File: src/rtl/decoder_xx6812.sv
// One-wire WS2812/SK6812 stream decoder: recovers pixel words, LED index and frame gaps.
// Optional DECODER_FORWARD_EN adds serial_data_out, forwarding the line after the first word.
module decoder_xx6812 #(
    parameter int WORD_BITS        = 24,
    parameter int THRESHOLD_CYCLES = 7,
    parameter int MIN_HIGH_CYCLES  = 2,
    parameter int RESET_CYCLES     = 960
) (
    input  logic                 clock,
    input  logic                 reset,
    input  logic                 serial_data_in,
    output logic [WORD_BITS-1:0] parallel_data_out,
    output logic                 data_ready,
    output logic [8:0]           led_index,
    output logic                 frame_done,
    output logic                 bit_error
`ifdef DECODER_FORWARD_EN
    ,
    output logic                 serial_data_out
`endif
);

    localparam int CNT_W = $clog2(RESET_CYCLES + 1);
    localparam int BC_W  = $clog2(WORD_BITS + 1);
    localparam logic [CNT_W-1:0] CNT_LAST  = CNT_W'(RESET_CYCLES - 1);
    localparam logic [CNT_W-1:0] CNT_ONE   = CNT_W'(1);
    localparam logic [CNT_W-1:0] CNT_THR   = CNT_W'(THRESHOLD_CYCLES);
    localparam logic [CNT_W-1:0] CNT_MIN   = CNT_W'(MIN_HIGH_CYCLES);
    localparam logic [BC_W-1:0]  BIT_LAST  = BC_W'(WORD_BITS - 1);

    typedef enum logic [1:0] {SYNC, IDLE, HIGH, LOW} state_t;

    state_t               state, state_nxt;
    logic                 sync_p0, sync_p1;
    logic [CNT_W-1:0]     cnt, cnt_nxt;
    logic [BC_W-1:0]      bit_cnt, bit_cnt_nxt;
    logic [WORD_BITS-1:0] shreg, shreg_nxt, new_word;
    logic [WORD_BITS-1:0] data_nxt;
    logic [8:0]           word_cnt, word_cnt_nxt, index_nxt;
    logic                 ready_nxt, done_nxt, err_nxt, clear_frame, bit_val;

    always_comb begin
        state_nxt    = state;
        cnt_nxt      = cnt;
        bit_cnt_nxt  = bit_cnt;
        shreg_nxt    = shreg;
        data_nxt     = parallel_data_out;
        word_cnt_nxt = word_cnt;
        index_nxt    = led_index;
        ready_nxt    = 1'b0;
        done_nxt     = 1'b0;
        err_nxt      = 1'b0;
        clear_frame  = 1'b0;
        bit_val      = (cnt >= CNT_THR);
        new_word     = {shreg[WORD_BITS-2:0], bit_val};

        case (state)
            SYNC: begin
                if (sync_p1) begin
                    cnt_nxt = '0;
                end else if (cnt == CNT_LAST) begin
                    cnt_nxt   = '0;
                    state_nxt = IDLE;
                end else begin
                    cnt_nxt = cnt + CNT_ONE;
                end
            end
            IDLE: begin
                bit_cnt_nxt = '0;
                if (sync_p1) begin
                    cnt_nxt   = CNT_ONE;
                    state_nxt = HIGH;
                end
            end
            HIGH: begin
                // Stuck-high and runt pulses both abandon the frame and resynchronise.
                if ((sync_p1 && cnt == CNT_LAST) || (!sync_p1 && cnt < CNT_MIN)) begin
                    err_nxt      = 1'b1;
                    clear_frame  = 1'b1;
                    cnt_nxt      = '0;
                    bit_cnt_nxt  = '0;
                    word_cnt_nxt = '0;
                    state_nxt    = SYNC;
                end else if (sync_p1) begin
                    cnt_nxt = cnt + CNT_ONE;
                end else begin
                    shreg_nxt = new_word;
                    cnt_nxt   = CNT_ONE;
                    state_nxt = LOW;
                    if (bit_cnt == BIT_LAST) begin
                        data_nxt     = new_word;
                        ready_nxt    = 1'b1;
                        index_nxt    = word_cnt;
                        word_cnt_nxt = (word_cnt == 9'd511) ? word_cnt : word_cnt + 9'd1;
                        bit_cnt_nxt  = '0;
                    end else begin
                        bit_cnt_nxt = bit_cnt + BC_W'(1);
                    end
                end
            end
            LOW: begin
                if (sync_p1) begin
                    cnt_nxt   = CNT_ONE;
                    state_nxt = HIGH;
                end else if (cnt == CNT_LAST) begin
                    err_nxt      = (bit_cnt != '0);
                    done_nxt     = (word_cnt != '0);
                    clear_frame  = 1'b1;
                    index_nxt    = '0;
                    word_cnt_nxt = '0;
                    bit_cnt_nxt  = '0;
                    cnt_nxt      = '0;
                    state_nxt    = IDLE;
                end else begin
                    cnt_nxt = cnt + CNT_ONE;
                end
            end
            default: state_nxt = SYNC;
        endcase
    end

    // Stage p0/p1: two-flop synchronizer; decoder state advances on sync_p1.
    always_ff @(posedge clock) begin
        if (!reset) begin
            sync_p0           <= 1'b0;
            sync_p1           <= 1'b0;
            state             <= SYNC;
            cnt               <= '0;
            bit_cnt           <= '0;
            shreg             <= '0;
            word_cnt          <= '0;
            parallel_data_out <= '0;
            led_index         <= '0;
            data_ready        <= 1'b0;
            frame_done        <= 1'b0;
            bit_error         <= 1'b0;
        end else begin
            sync_p0           <= serial_data_in;
            sync_p1           <= sync_p0;
            state             <= state_nxt;
            cnt               <= cnt_nxt;
            bit_cnt           <= bit_cnt_nxt;
            shreg             <= shreg_nxt;
            word_cnt          <= word_cnt_nxt;
            parallel_data_out <= data_nxt;
            led_index         <= index_nxt;
            data_ready        <= ready_nxt;
            frame_done        <= done_nxt;
            bit_error         <= err_nxt;
        end
    end

`ifdef DECODER_FORWARD_EN
    logic line_p2, fwd_en, fwd_en_nxt;

    always_comb begin
        fwd_en_nxt = fwd_en;
        if (clear_frame)
            fwd_en_nxt = 1'b0;
        else if (ready_nxt)
            fwd_en_nxt = 1'b1;
    end

    // Stage p2 and output register: forwarded line lags sync_p1 by two cycles.
    always_ff @(posedge clock) begin
        if (!reset) begin
            line_p2         <= 1'b0;
            fwd_en          <= 1'b0;
            serial_data_out <= 1'b0;
        end else begin
            line_p2         <= sync_p1;
            fwd_en          <= fwd_en_nxt;
            serial_data_out <= fwd_en ? line_p2 : 1'b0;
        end
    end
`endif

endmodule

File: config.mk
export PLATFORM = ihp-sg13g2
export DESIGN_NAME = decoder_xx6812
export DESIGN_NICKNAME = d
export VERILOG_FILES = /design/src/rtl/decoder_xx6812.sv
export SDC_FILE = /design/constraint.sdc
export NUM_CORES = 1
export LEC_CHECK = 0
export BUFFER_PORTS_ARGS = -buffer_cell sg13g2_buf_1
export CAP_MARGIN = 0
export CELL_PAD_IN_SITES_DETAIL_PLACEMENT = 0
export CELL_PAD_IN_SITES_GLOBAL_PLACEMENT = 1
export CORE_UTILIZATION = 35
export CTS_BUF_LIST = sg13g2_buf_4 sg13g2_buf_8
export DETAILED_ROUTE_END_ITERATION = 8
export PLACE_DENSITY = 0.68
export RECOVER_POWER = 25
export SETUP_SLACK_MARGIN = 0.15
export SYNTH_ARGS = -nofsm -noshare
export SYNTH_HDL_FRONTEND = slang
export SYNTH_SLANG_ARGS = --single-unit
File: constraint.sdc
create_clock -name clock -period 3.2 [get_ports clock]
set_input_delay 0.64 -clock clock [delete_from_list [all_inputs] [get_ports clock]]
set_output_delay 0.64 -clock clock [all_outputs]
set_load 0.01 [all_outputs]
### Yosys cells after proc, flatten, opt, wreduce, memory -nomap -nowiden

Cells that the tools add are included.
W data, S select, Z words.

* reduce and logical (&&, ||, !) cells: 17
* equality and inequality tests: 16
* $add $sub $neg: 3
* bitwise logic cells: 6
* multiplexer cells: 36
* order comparisons: 2

Operator list (number)
* $mux W9: 9
* $mux W10: 6
* $pmux W10 S4: 1
* $pmux W9 S2: 2
* $mux W5: 5
* $pmux W5 S3: 1
* $ne A2 B2 Y1 const B: 7
* $mux W2: 6
* $reduce_and A6 Y1: 2
* $add A10 B1 Y10 const B: 1
* $eq A10 B10 Y1 const B: 1
* $ge A10 B3 Y1 const B: 1
* $lt A10 B2 Y1 const B: 1
* $add A9 B1 Y9 const B: 1
* $eq A9 B9 Y1 const B: 1
* $ne A3 B3 Y1 const B: 3
* $reduce_bool A9 Y1: 1
* $pmux W2 S4: 1
* $reduce_and A4 Y1: 2
* $reduce_or A4 Y1: 2
* $not A1 Y1: 6
* $reduce_and A3 Y1: 2
* $add A5 B1 Y5 const B: 1
* $eq A5 B5 Y1 const B: 1
* other kinds (11): 16

* bits in registers: 87
* logic and storage cells: 92

### Depth between registers and ports, before layout

Gate-level depths: netlist (run 1).

* depth after elaboration: 6
* mapped depth: 10

### Worst setup path before layout (run 1)

Ideal clock, no wire load.

* kind: register -> register
* start: register cnt[0]
* end: register word_cnt[8]
* required time: 3.081 ns
* stages on the path, launching flop included: 9
* slack: 1.879 ns
* setup time: 0.119 ns
* arrival time: 1.202 ns
* cell sequence: dfrbpq_1 > buf_8 > nand4_1 > or4_1 > and3_1 > buf_1 > a21oi_1 > a21oi_1 > or2_1

* word-level cells in the longest chain between the ends: 5
* elaborated cells between the ends (all ways): 12

Ends and longest elaborated chain
* from (decl): RTL line 35 `logic [CNT_W-1:0] cnt, cnt_nxt;`
* from (signal assigned): RTL line 141 `cnt <= cnt_nxt;`
* $lt A10 B2 Y1 / $eq A10 B10 Y1 (equally long branches): RTL line 77, 105
* $logic_and A1 B1 Y1: RTL line 77 `if ((sync_p1 && cnt == CNT_LAST) || (!sync_p1 && cnt < CNT_MIN)) begin`
* $logic_or A1 B1 Y1: RTL line 77
* $ne A3 B3 Y1 (no line) / $mux W9 (equally long branches)
* $reduce_and A6 Y1 (no line) / $pmux W9 S2 (equally long branches)
* to (signal assigned): RTL line 144 `word_cnt <= word_cnt_nxt;`
* to (decl): RTL line 39 `logic [8:0] word_cnt, word_cnt_nxt, index_nxt;`

Several ways; a longest one is shown, not always the timed one.
A chain may end at the register's enable or synchronous reset.

### Worst setup path in the final report (run 1)

* start: register state[1]
* end: register parallel_data_out[14]

* word-level cells in the longest chain between the ends: 2

Ends and longest elaborated chain
* from (decl): RTL line 33 `state_t state, state_nxt;`
* from (signal assigned): RTL line 140 `state <= state_nxt;`
* $eq A2 B2 Y1: RTL line 57 `case (state)`
* $reduce_and A4 Y1 (no line)
* to (signal assigned): RTL line 145 `parallel_data_out <= data_nxt;`
* to (decl): RTL line 12 `output logic [WORD_BITS-1:0] parallel_data_out,`

No other way between the ends.

==> results by group, run 1 <==
STA
  • Tightest Pin Transition: between 0.5 and 0.6 ns
  • Final setup vio count: 0
  • Final Critical Period: approximately 1.9 ns
  • Fin Setup TNS: 0 ns
  • Slew headroom: 79.8%
  • Setup Skew: 0.00764 ns
  • Final Hold Violating Endpoints: 0
  • FMAX: approximately 540 MHz
  • Slew Viols, Final: 0
  • Hold slack: about 0.26 ns
  • Final worst path period share: approximately 58%
  • Max-fanout violation count: 1
  • RSZ-0062 raised after global routing: no

Clock network
  • Max clock buf depth: 2
  • Worst-path clk slew: ~0.03 ns
  • CTS resizes: 0
  • H-tree levels: 4
  • Setup bufs post-CTS: 0
  • Latest clock arrival within the worst-skew pair: around 0.23 ns
  • Hold buffer count at cts: 0
  • CTS tree: done
  • TritonCTS Buffers: 17
  • Clk root buf: buf_8
  • CTS sink count: just under 90

Setup path
  • Setup crit end kind: flip-flop
  • Cells on worst reg2reg path: 7
  • CP Launch Type: flip-flop
  • Crit path DAT: ~2 ns
  • Crit path max fanout: 7
  • CP Class: reg -> reg
  • Crit path required time: approximately 3.3 ns

Final layout
  • Area of the multi-input gates: between 3000 and 4000 um^2
  • Reg area: between 4000 and 5000 um^2
  • Antenna diodes: 0
  • Fill cells: 1394
  • Highest-count cells in the layout ignoring fill and taps: dfrbpq_1, tiehi, buf_1
  • Fin cells: around 580
  • Share of layout cells above drive strength 1: about 4.0%
  • Fin nets: 572
  • Area growth syn-to-layout: 15.7%

GRT
  • Gr usage total: under 10%
  • First-pass GRT wire length: between 20000 and 25000 um
  • Overflow after GRT: 0
  • Initial antenna violation count: 0
  • Vias in the first global route: roughly 3400
  • Largest net degree at the start of global routing: 17

Placed design
  • # port buffers: 38
  • Placer Congestion: between 0.4 and 0.5
  • Post-DP HPWL: approximately 9400 um
  • Dpl cells: 550

Logic synthesis
  • Top_reg_cell synth: dfrbpq_1
  • Yosys warnings: 1
  • Post-synthesis cell count: roughly 430
  • Synth Area per Inst: 18.2 um^2
  • Cell variety after synth: 31
  • Seq/Total Area, Yosys: between 50% and 60%
  • #FFs+latches synth: 87
  • Synthesized cell area: approximately 8000 um^2

Floorplanning
  • Rows: 39
  • Die footprint: around 34000 um^2
  • Placeable Area: 22000 um^2
  • Die H: 185 um
  • Ports: 39
  • Chip width: 185 um
  • Tap cells: 0
  • Starting Density: 35.7%

Status
  • Failing checks: fanout limit
  • Outcome: finished with violations

Worst hold path
  • Hold Crit Depth: 1
  • Tightest Hold Check Type: reg -> reg

Detailed routing
  • # DRC: 0
  • Antenna viol nets, final: 0
  • 1st-pass router iterations: 4
  • Detailed Route WL: around 13000 um
  • DR vias/cell: ~5.5
  • Drt wl/cell: approximately 22 um
  • Total vias in the final route: roughly 3200
  • Detailed Route Iter0 Violations: 170

Job
  • Max Cap Viol: 0

Pwr
  • Power Density: ~240 nW/um^2
  • Worst VDD drop: ~4.4 mV
  • Pleak: around 840 nW
## flip-flops by register name (all words and copies together), names as in the netlist
signal and cells:
bit_error 1, cnt 10, frame_done 1, data_ready 1
sync_p1 1, parallel_data_out 24, bit_cnt 5, state 2
shreg 23, led_index 9, sync_p0 1, word_cnt 9
## path summary, 6_finish.rpt
kind / start / end / slack, ns
setup / recovery: state[1] / parallel_data_out[14] / 1.34
hold / removal: sync_p0 / sync_p1 / 0.26
setup reg to reg: state[1] / parallel_data_out[14] / 1.34
hold reg to reg: sync_p0 / sync_p1 / 0.26
## area by class of cell
type / count / area share, %
Tie cell: 87 / 6.95
Sequential cell: 87 / 46.9
Multi-Input combinational cell: 301 / 35.4
Clock buffer: 17 / 4.42
Timing Repair Buffer: 65 / 5.19
Clock inverter: 9 / 0.539
Inverter: 10 / 0.599
## critical path, cell delays in order (launching register included)
cell      delay [ns]
dfrbpq_1        0.23
nand2b_1        0.18
nor2_1          0.22
nand3_1         0.41
buf_1           0.25
buf_1           0.20
mux2_1          0.17
and2_1          0.09
## kinds of logic (layout without fill, tap and decap cells)
group	after synthesis	in the layout	synth area share, %
AOI/OAI and AO/OA	57	57	7.05
xor gates and xnor gates	9	9	1.66
buffers and inverters	43	101	4.71
DFF	87	87	54.3
muxes	45	45	10.4
other	1	87	0.0924
and+or+nand+nor	190	190	21.8
## layer usage
metal | global-route usage, % | up-vias | wire [um]
Metal1 | - | 1735 | -
Metal3 | 8.73 | 42 | 5710
Metal5 | 0 | - | 0
Metal4 | 0 | 0 | 188
Metal2 | 13.0 | 1395 | 6710
## synth_stat cells (3+ instances only)
library cell / count / area (um^2)
and3_1: 3 / 38.1
nor4_1: 8 / 87.1
and2_1: 49 / 445
or2_1: 7 / 63.5
a21oi_2: 3 / 43.5
xnor2_1: 7 / 102
mux2_1: 45 / 816
a21oi_1: 35 / 318
nand4_1: 7 / 76.2
buf_4: 6 / 87.1
nand3_1: 23 / 209
buf_2: 9 / 81.6
nor2_1: 24 / 174
nor3_1: 11 / 99.8
o21ai_1: 14 / 127
inv_1: 10 / 54.4
nand2_1: 32 / 232
nor3_2: 3 / 49.0
dfrbpq_1: 87 / 4260
buf_1: 17 / 123
nor2b_1: 4 / 36.3
nand2b_1: 13 / 118
## power by group
group / internal (W) / switching, W
Combinational: 0.0000111 / 0.0000400
Clock: 0.000395 / 0.000286
Sequential: 0.00148 / 0.00000283
Total: 0.00188 / 0.000329
## through the flow
stage | instance area, um^2 | power [W] | util, % | setup WS (ns)
global route | 9080 | 0.00229 | 41.3 | 1.15
CTS | 9080 | 0.00223 | 41.3 | 1.31
finish | 9080 | 0.00221 | 41.3 | 1.34
floorplan | 8480 | 0.00153 | - | 1.88
detailed placement | 8630 | 0.00154 | 39.2 | 1.33
global placement | 8630 | 0.00154 | 39.2 | 1.41
(Power assumes the default switching activity.)
==> inputs of run 2 (changes only) <==
Settings changed: ABC_AREA from default to 1, PLACE_DENSITY 0.68 to 0.72.
Clock period 3.2 ns to 1.5 ns, I/O delays scaled along.
==> run 2 against run 1 <==
  * Flip-flop and latch count stayed put
  * The flow still finishes with violations (fanout limit)
  * Critical endpoint is now word_cnt[7]
  * Hold slack lost 0.046 ns
  * Utilization rose by 2.6 points
  * Total power grew 110%
  * Clock skew fell by 0.0043 ns
  * Sequential power up 110%
  * Worst setup slack got worse by 1.1 ns
  * Global-route usage about the same
==> results by group, run 2 <==
Status
  • Outcome: finished with violations
  • Failing checks: fanout limit

Clock network
  • Clk root buf: buf_8
  • TritonCTS Buffers: 17 (unchanged)
  • CTS sink count: 87 (unchanged)
  • CTS tree: done
  • Latest clock arrival within the worst-skew pair: 0.23 ns (about the same)
  • Max clock buf depth: 2 (unchanged)
  • H-tree levels: 4 (unchanged)
  • Worst-path clk slew: 0.03 ns (about the same)

STA
  • Setup Skew: 0.00337 ns (-0.00427 ns)
  • Final setup vio count: 0 (unchanged)
  • Max-fanout violation count: 1 (unchanged)
  • Final worst path period share: 84.3% (+26 points)
  • FMAX: 791 MHz (+47%)
  • Final Critical Period: 1.26 ns (-0.600 ns)
  • Tightest Pin Transition: 0.198 ns (-0.308 ns)
  • RSZ-0062 raised after global routing: yes
  • Fin Setup TNS: 0 ns (unchanged)
  • Slew headroom: 92.1% (+12 points)
  • Slew Viols, Final: 0 (unchanged)
  • Final Hold Violating Endpoints: 0 (unchanged)

Pwr
  • Pleak: 795 nW (-4.9%)
  • Worst VDD drop: 10.3 mV (+140%)
  • Power Density: 488 nW/um^2 (+100%)

Logic synthesis
  • Cell variety after synth: 28 (-9.7%)
  • Synth top area share: 54.4% (+0.088 points)
  • List of most frequent post-synthesis cells: dfrbpq_1, inv_1, a21oi_1, o21ai_1, nor2_1
  • #FFs+latches synth: 87 (unchanged)
  • Synth area leaders: dfrbpq_1, a21oi_1, o21ai_1
  • Cell accounting for the most synthesized area: dfrbpq_1
  • Post-synthesis cell count: 519 (+20%)
  • Synth Area per Inst: 15.1 um^2 (-17%)
  • Top_reg_cell synth: dfrbpq_1
  • Yosys warnings: 1 (unchanged)
  • Synthesized cell area: 7840 um^2 (-0.16%)
  • Seq/Total Area, Yosys: 54.4% (+0.088 points)
  • Most common cell in the netlist: dfrbpq_1

Detailed routing
  • Total vias in the final route: 3616 (+14%)
  • # DRC: 0 (unchanged)
  • 1st-pass router iterations: 4 (unchanged)
  • Antenna viol nets, final: 0 (unchanged)
  • DR vias/cell: 5.08 (-7.8%)
  • Drt wl/cell: 18.5 um (-15%)
  • Detailed Route Iter0 Violations: 140 (-18%)
  • Detailed Route WL: 13200 um (+4.5%)

Floorplanning
  • Rows: 39 (unchanged)
  • Chip width: 185 um (about the same)
  • Die footprint: 34100 um^2 (-0.13%)
  • Tap cells: 0 (unchanged)
  • Placeable Area: 22000 um^2 (unchanged)
  • Ports: 39 (unchanged)
  • Starting Density: 35.6% (-0.058 points)
  • Die H: 185 um (about the same)

Worst hold path
  • Hold Crit Depth: 3 (+2)
  • Hold EP: sync_p0
  • Worst Min Path Start: serial_data_in
  • Tightest Hold Check Type: in -> reg

Setup path
  • R2R setup slack: 0.24 ns (-1.10 ns)
  • Setup crit end kind: flip-flop
  • CP Launch Type: flip-flop
  • Crit path DAT: 1.37 ns (-0.61 ns)
  • Crit path max fanout: 6 (-1)
  • Cells on worst reg2reg path: 12 (+5)
  • Worst r2r src: state[1]
  • CP Class: reg -> reg
  • Crit path required time: 1.61 ns (-1.70 ns)
  • RR Endpoint: word_cnt[7]

Final layout
  • Share of layout cells above drive strength 1: 13.9% (+9.9 points)
  • Fill cells: 1420 (+1.9%)
  • Highest-count cells in the layout ignoring fill and taps: tiehi, inv_1, buf_1
  • Leading registers by flop count: parallel_data_out x24, shreg x23, cnt x10
  • Max reg flops: 24 (unchanged)
  • Antenna diodes: 0 (unchanged)
  • Fin cells: 712 (+24%)
  • Commonest non-fill, non-tap cell in the layout: tiehi
  • Largest register by flop count: parallel_data_out
  • Area growth syn-to-layout: 23.3%
  • Fin nets: 708 (+24%)

Job
  • Max Cap Viol: 0 (unchanged)

GRT
  • Overflow after GRT: 0 (unchanged)
  • Largest net degree at the start of global routing: 17 (unchanged)
  • Gr usage total: 5.37% (+0.043 points)
  • First-pass GRT wire length: 21400 um (+2.9%)
  • Initial antenna violation count: 0 (unchanged)
  • Vias in the first global route: 3698 (+10%)

Placed design
  • Dpl cells: 660 (+20%)
  • Post-DP HPWL: 10000 um (+6.7%)
  • # port buffers: 38 (unchanged)
  • Placer Congestion: 0.447 (-1.4%)
run 2: cell types whose count changed in the layout (fill, tap and decap cells not counted), moves of 13 or more:
cell / delta
inv_1: +67
o21ai_1: +56
and2_1: -48
mux2_1: -45
a21oi_1: +35
nor2_1: +20
buf_1: +19
inv_2: +13
nand2b_1: -13
run 2: logic make-up after synthesis:
| group | share of synthesized area [%] |
|---|---|
| buffers and inverters | 10.6 |
| AOI/OAI and AO/OA | 16.4 |
| xor gates and xnor gates | 0.370 |
| DFF | 54.4 |
| and+or+nand+nor | 18.2 |
| other | 0.0926 |
run 2: power breakdown:
part	switching (W)	total (W)	internal [W]
clock	0.000604	0.00145	0.000843
sequential	0.00000404	0.00315	0.00315
combinational	0.0000828	0.000117	0.0000343
total	0.000691	0.00472	0.00403
run 2: how the worst max path moves through the flow:
stage | from | endpoint | slack (ns) | cells past startpoint
after floorplan | cnt[5] | word_cnt[5] | 0.30 | 12
after global placement | cnt[5] | led_index[2] | 0.08 | 10
after detailed placement | cnt[5] | led_index[2] | 0.05 | 10
after CTS | bit_cnt[0] | parallel_data_out[21] | 0.15 | 9
after global routing | state[0] | cnt[6] | 0.09 | 13
final | state[1] | word_cnt[7] | 0.24 | 12
run 2: routing by layer:
layer,vias to the layer above,global-route usage [%],wire [um]
Metal1,2036,-,-
Metal2,1547,13.2,7380
Metal3,31,8.71,5640
Metal4,2,0,146
Metal5,-,0,7
run 2: worst max-delay path, cell delays in order (launching register included):
cell      delay, ns
dfrbpq_2       0.22
inv_2          0.04
nor2_2         0.05
buf_1          0.12
inv_1          0.05
nor2_1         0.08
nor2b_2        0.13
nand2b_2       0.13
inv_1          0.05
nand3_1        0.05
buf_4          0.10
nand2_1        0.05
a21oi_1        0.07
run 2: what timing repair did:
action	4_1_cts	5_1_grt
endpoints found under the setup margin	45	73
hold buffers	0	0
setup buffers	5	21
pin swaps	3	15
gates resized for setup	2	58
run 2: metrics by stage:
step           instance area [um^2]  hold slack, ns  setup WS, ns  power, W  util [%]
2_1_floorplan                  8460           0.241         0.296   0.00326         -
3_3_place_gp                   8770           0.253        0.0754   0.00328      39.8
3_5_place_dp                   8770           0.244        0.0485   0.00328      39.8
4_1_cts                        9260           0.208         0.151   0.00474      42.1
5_1_grt                        9660           0.208        0.0932   0.00486      43.9
6_report                       9660           0.215         0.235   0.00472      43.9
run 2: cell type report:
class,count,area (um^2),share of cell area [%]
Timing Repair Buffer,107,954,9.88
Clock buffer,17,401,4.15
Inverter,93,546,5.65
Clock inverter,9,49.0,0.507
Multi-Input combinational cell,312,2800,29.0
Tie cell,87,631,6.53
Sequential cell,87,4280,44.3
==> inputs of run 3 (changes only) <==
Settings changed: PLACE_DENSITY 0.72 to 0.69.
Clock period 1.5 ns to 1.3 ns, I/O delays scaled along.
==> run 3 against run 2 <==
  * The run ends with fanout limit, setup timing unresolved
  * Clock power rose by 18%
  * Utilization rose by 5.0 points
  * Register-to-register slack worse by 0.24 ns
  * Non-clock buffer count is 58 higher
==> results by group, run 3 (synthesis gave the netlist of run 2 again) <==
Status
  • Outcome: finished with violations
  • Failing checks: fanout limit, setup timing

Detailed routing
  • Total vias in the final route: 3897 (+7.8%)
  • # DRC: 0 (unchanged)
  • DR vias/cell: 5.02 (-1.1%)
  • Drt wl/cell: 19.1 um (+3.1%)
  • DR WL Metal3: 5780 um (+2.5%)
  • Detailed Route WL: 14800 um (+12%)
  • Antenna viol nets, final: 0 (unchanged)
  • Metal2 wire length: 8810 um (+19%)
  • Metal4 wire len: 205 um (+40%)
  • Detailed Route Iter0 Violations: 205 (+46%)
  • 1st-pass router iterations: 4 (unchanged)

Setup path
  • Crit path max fanout: 4 (-2)
  • Setup crit end kind: flip-flop
  • CP Launch Type: flip-flop
  • Crit path DAT: 1.41 ns (+0.04 ns)
  • Crit path required time: 1.40 ns (-0.21 ns)
  • CP Class: reg -> reg

Pwr
  • Switching portion of total power: 15.2% (+0.55 points)
  • P_int: 0.00466 W (+16%)
  • Sequential Power Share: 66.2% (-0.6 points)
  • Gate power share: 2.7% (+0.2 points)
  • Pleak: 754 nW (-5.1%)
  • Clock share of power: 31.2% (+0.5 points)
  • Power Density: 511 nW/um^2 (+4.7%)
  • Pwr Total: 0.00550 W (+17%)
  • Worst VDD drop: 14.6 mV (+41%)
  • P_sw: 0.000836 W (+21%)

Placed design
  • # port buffers: 38 (unchanged)
  • Placer Congestion: 0.451 (+0.99%)
  • Post-DP HPWL: 10400 um (+4.1%)
  • Dpl ws: -0.0417 ns (-0.0902 ns)
  • Dpl cells: 698 (+5.8%)

Worst hold path
  • Tightest Hold Check Type: in -> reg

Final layout
  • Max reg flops: 24 (unchanged)
  • Antenna diodes: 0 (unchanged)
  • Fin nets: 766 (+8.2%)
  • Share of layout cells above drive strength 1: 21.0% (+7.1 points)
  • Highest-count cells in the layout ignoring fill and taps: buf_1, inv_1, tiehi
  • Commonest non-fill, non-tap cell in the layout: buf_1
  • Fin cells: 776 (+9.0%)
  • Largest register by flop count: parallel_data_out
  • Area growth syn-to-layout: 37.3%
  • Leading registers by flop count: parallel_data_out x24, shreg x23, cnt x10

GRT
  • Largest net degree at the start of global routing: 17 (unchanged)
  • Overflow after GRT: 0 (unchanged)
  • Vias in the first global route: 3946 (+6.7%)
  • First-pass GRT wire length: 23200 um (+8.5%)
  • Initial antenna violation count: 0 (unchanged)
  • Gr usage total: 5.85% (+0.48 points)

Floorplanning
  • Ports: 39 (unchanged)
  • Placeable Area: 22000 um^2 (unchanged)
  • Die H: 185 um (unchanged)
  • Rows: 39 (unchanged)
  • Tap cells: 0 (unchanged)
  • Starting Density: 35.6% (unchanged)
  • Die footprint: 34100 um^2 (unchanged)
  • Chip width: 185 um (unchanged)

STA
  • PnR worst setup slack: -0.00660 ns (-0.242 ns)
  • Setup Skew: 0.00930 ns (+0.00594 ns)
  • FMAX: 765 MHz (-3.2%)
  • Slew headroom: 91.3% (-0.84 points)
  • Slew Viols, Final: 0 (unchanged)
  • RSZ-0062 raised after global routing: yes
  • Hold slack: 0.175 ns (-0.0395 ns)
  • Final setup vio count: 3 (+3)
  • Final worst path period share: 101% (+16 points)
  • Max-fanout violation count: 1 (unchanged)
  • Final Critical Period: 1.31 ns (+0.0418 ns)
  • Final Hold Violating Endpoints: 0 (unchanged)
  • Fin Setup TNS: -0.0110 ns (-0.0110 ns)
  • Tightest Pin Transition: 0.219 ns (+0.0211 ns)

Job
  • Max Cap Viol: 0 (unchanged)

Clock network
  • H-tree levels: 4 (unchanged)
  • CTS sink count: 87 (unchanged)
  • Hold buffer count at cts: 0 (unchanged)
  • TritonCTS Buffers: 17 (unchanged)
  • Max clock buf depth: 2 (unchanged)
  • Clk root buf: buf_8
  • CTS tree: done
  • Latest clock arrival within the worst-skew pair: 0.24 ns (about the same)
  • Worst-path clk slew: 0.03 ns (about the same)
## run 3: worst paths after layout
kind	startpoint	depth (start not counted)	end	slack, ns
min reg2reg	sync_p0	2	sync_p1	0.25
min	serial_data_in	3	sync_p0	0.18
max	cnt[4]	11	bit_cnt[3]	-0.007
max reg2reg	cnt[4]	11	bit_cnt[3]	-0.007
## run 3: worst max-delay path, cell delays in order, from the launching register on
cell	delay, ns
dfrbpq_2	0.21
nand2_2	0.06
nor2_2	0.08
nand3_1	0.13
inv_2	0.10
nand2_2	0.07
nand2_2	0.05
nand2b_2	0.09
a21oi_2	0.12
buf_2	0.12
a21oi_2	0.06
nor3_2	0.08
## run 3: what timing repair did
| action | 4_1_cts | 5_1_grt |
|---|---|---|
| hold endpoints to repair | 0 | 0 |
| setup buffers | 27 | 19 |
| pin swaps | 30 | 32 |
| setup endpoints to repair | 76 | 84 |
| resized for setup | 60 | 68 |
## run 3: layout make-up
type | instances | area, um^2
clock buffer | 17 | 401
clock inverter | 15 | 81.6
fill | 1344 | 11200
inverter | 93 | 604
multi-input combinational | 312 | 2980
sequential | 87 | 4290
tie | 87 | 631
timing repair buffer | 165 | 1770
## run 3: power groups by stage
stage / Clock (W) / Combinational [W] / Sequential, W
after floorplan: 0 / 0.0000948 / 0.00367
after global placement: 0 / 0.000132 / 0.00367
after detailed placement: 0 / 0.000132 / 0.00367
after CTS: 0.00177 / 0.000134 / 0.00364
after global routing: 0.00188 / 0.000167 / 0.00364
final: 0.00171 / 0.000147 / 0.00364
## run 3: metrics by stage
step | utilization (%) | cell area [um^2]
final | 48.9 | 10800
after global routing | 48.9 | 10800
after CTS | 46.2 | 10200
after detailed placement | 41.8 | 9200
after global placement | 41.8 | 9200
after floorplan | - | 8540
## run 3: layer usage
layer / track usage [%] / up-vias / part of all wire, %
Metal1: - / 2162 / -
Metal2: 15.5 / 1683 / 60
Metal3: 8.68 / 50 / 39
Metal4: 0 / 2 / 1.4
Metal5: 0 / - / 0.027
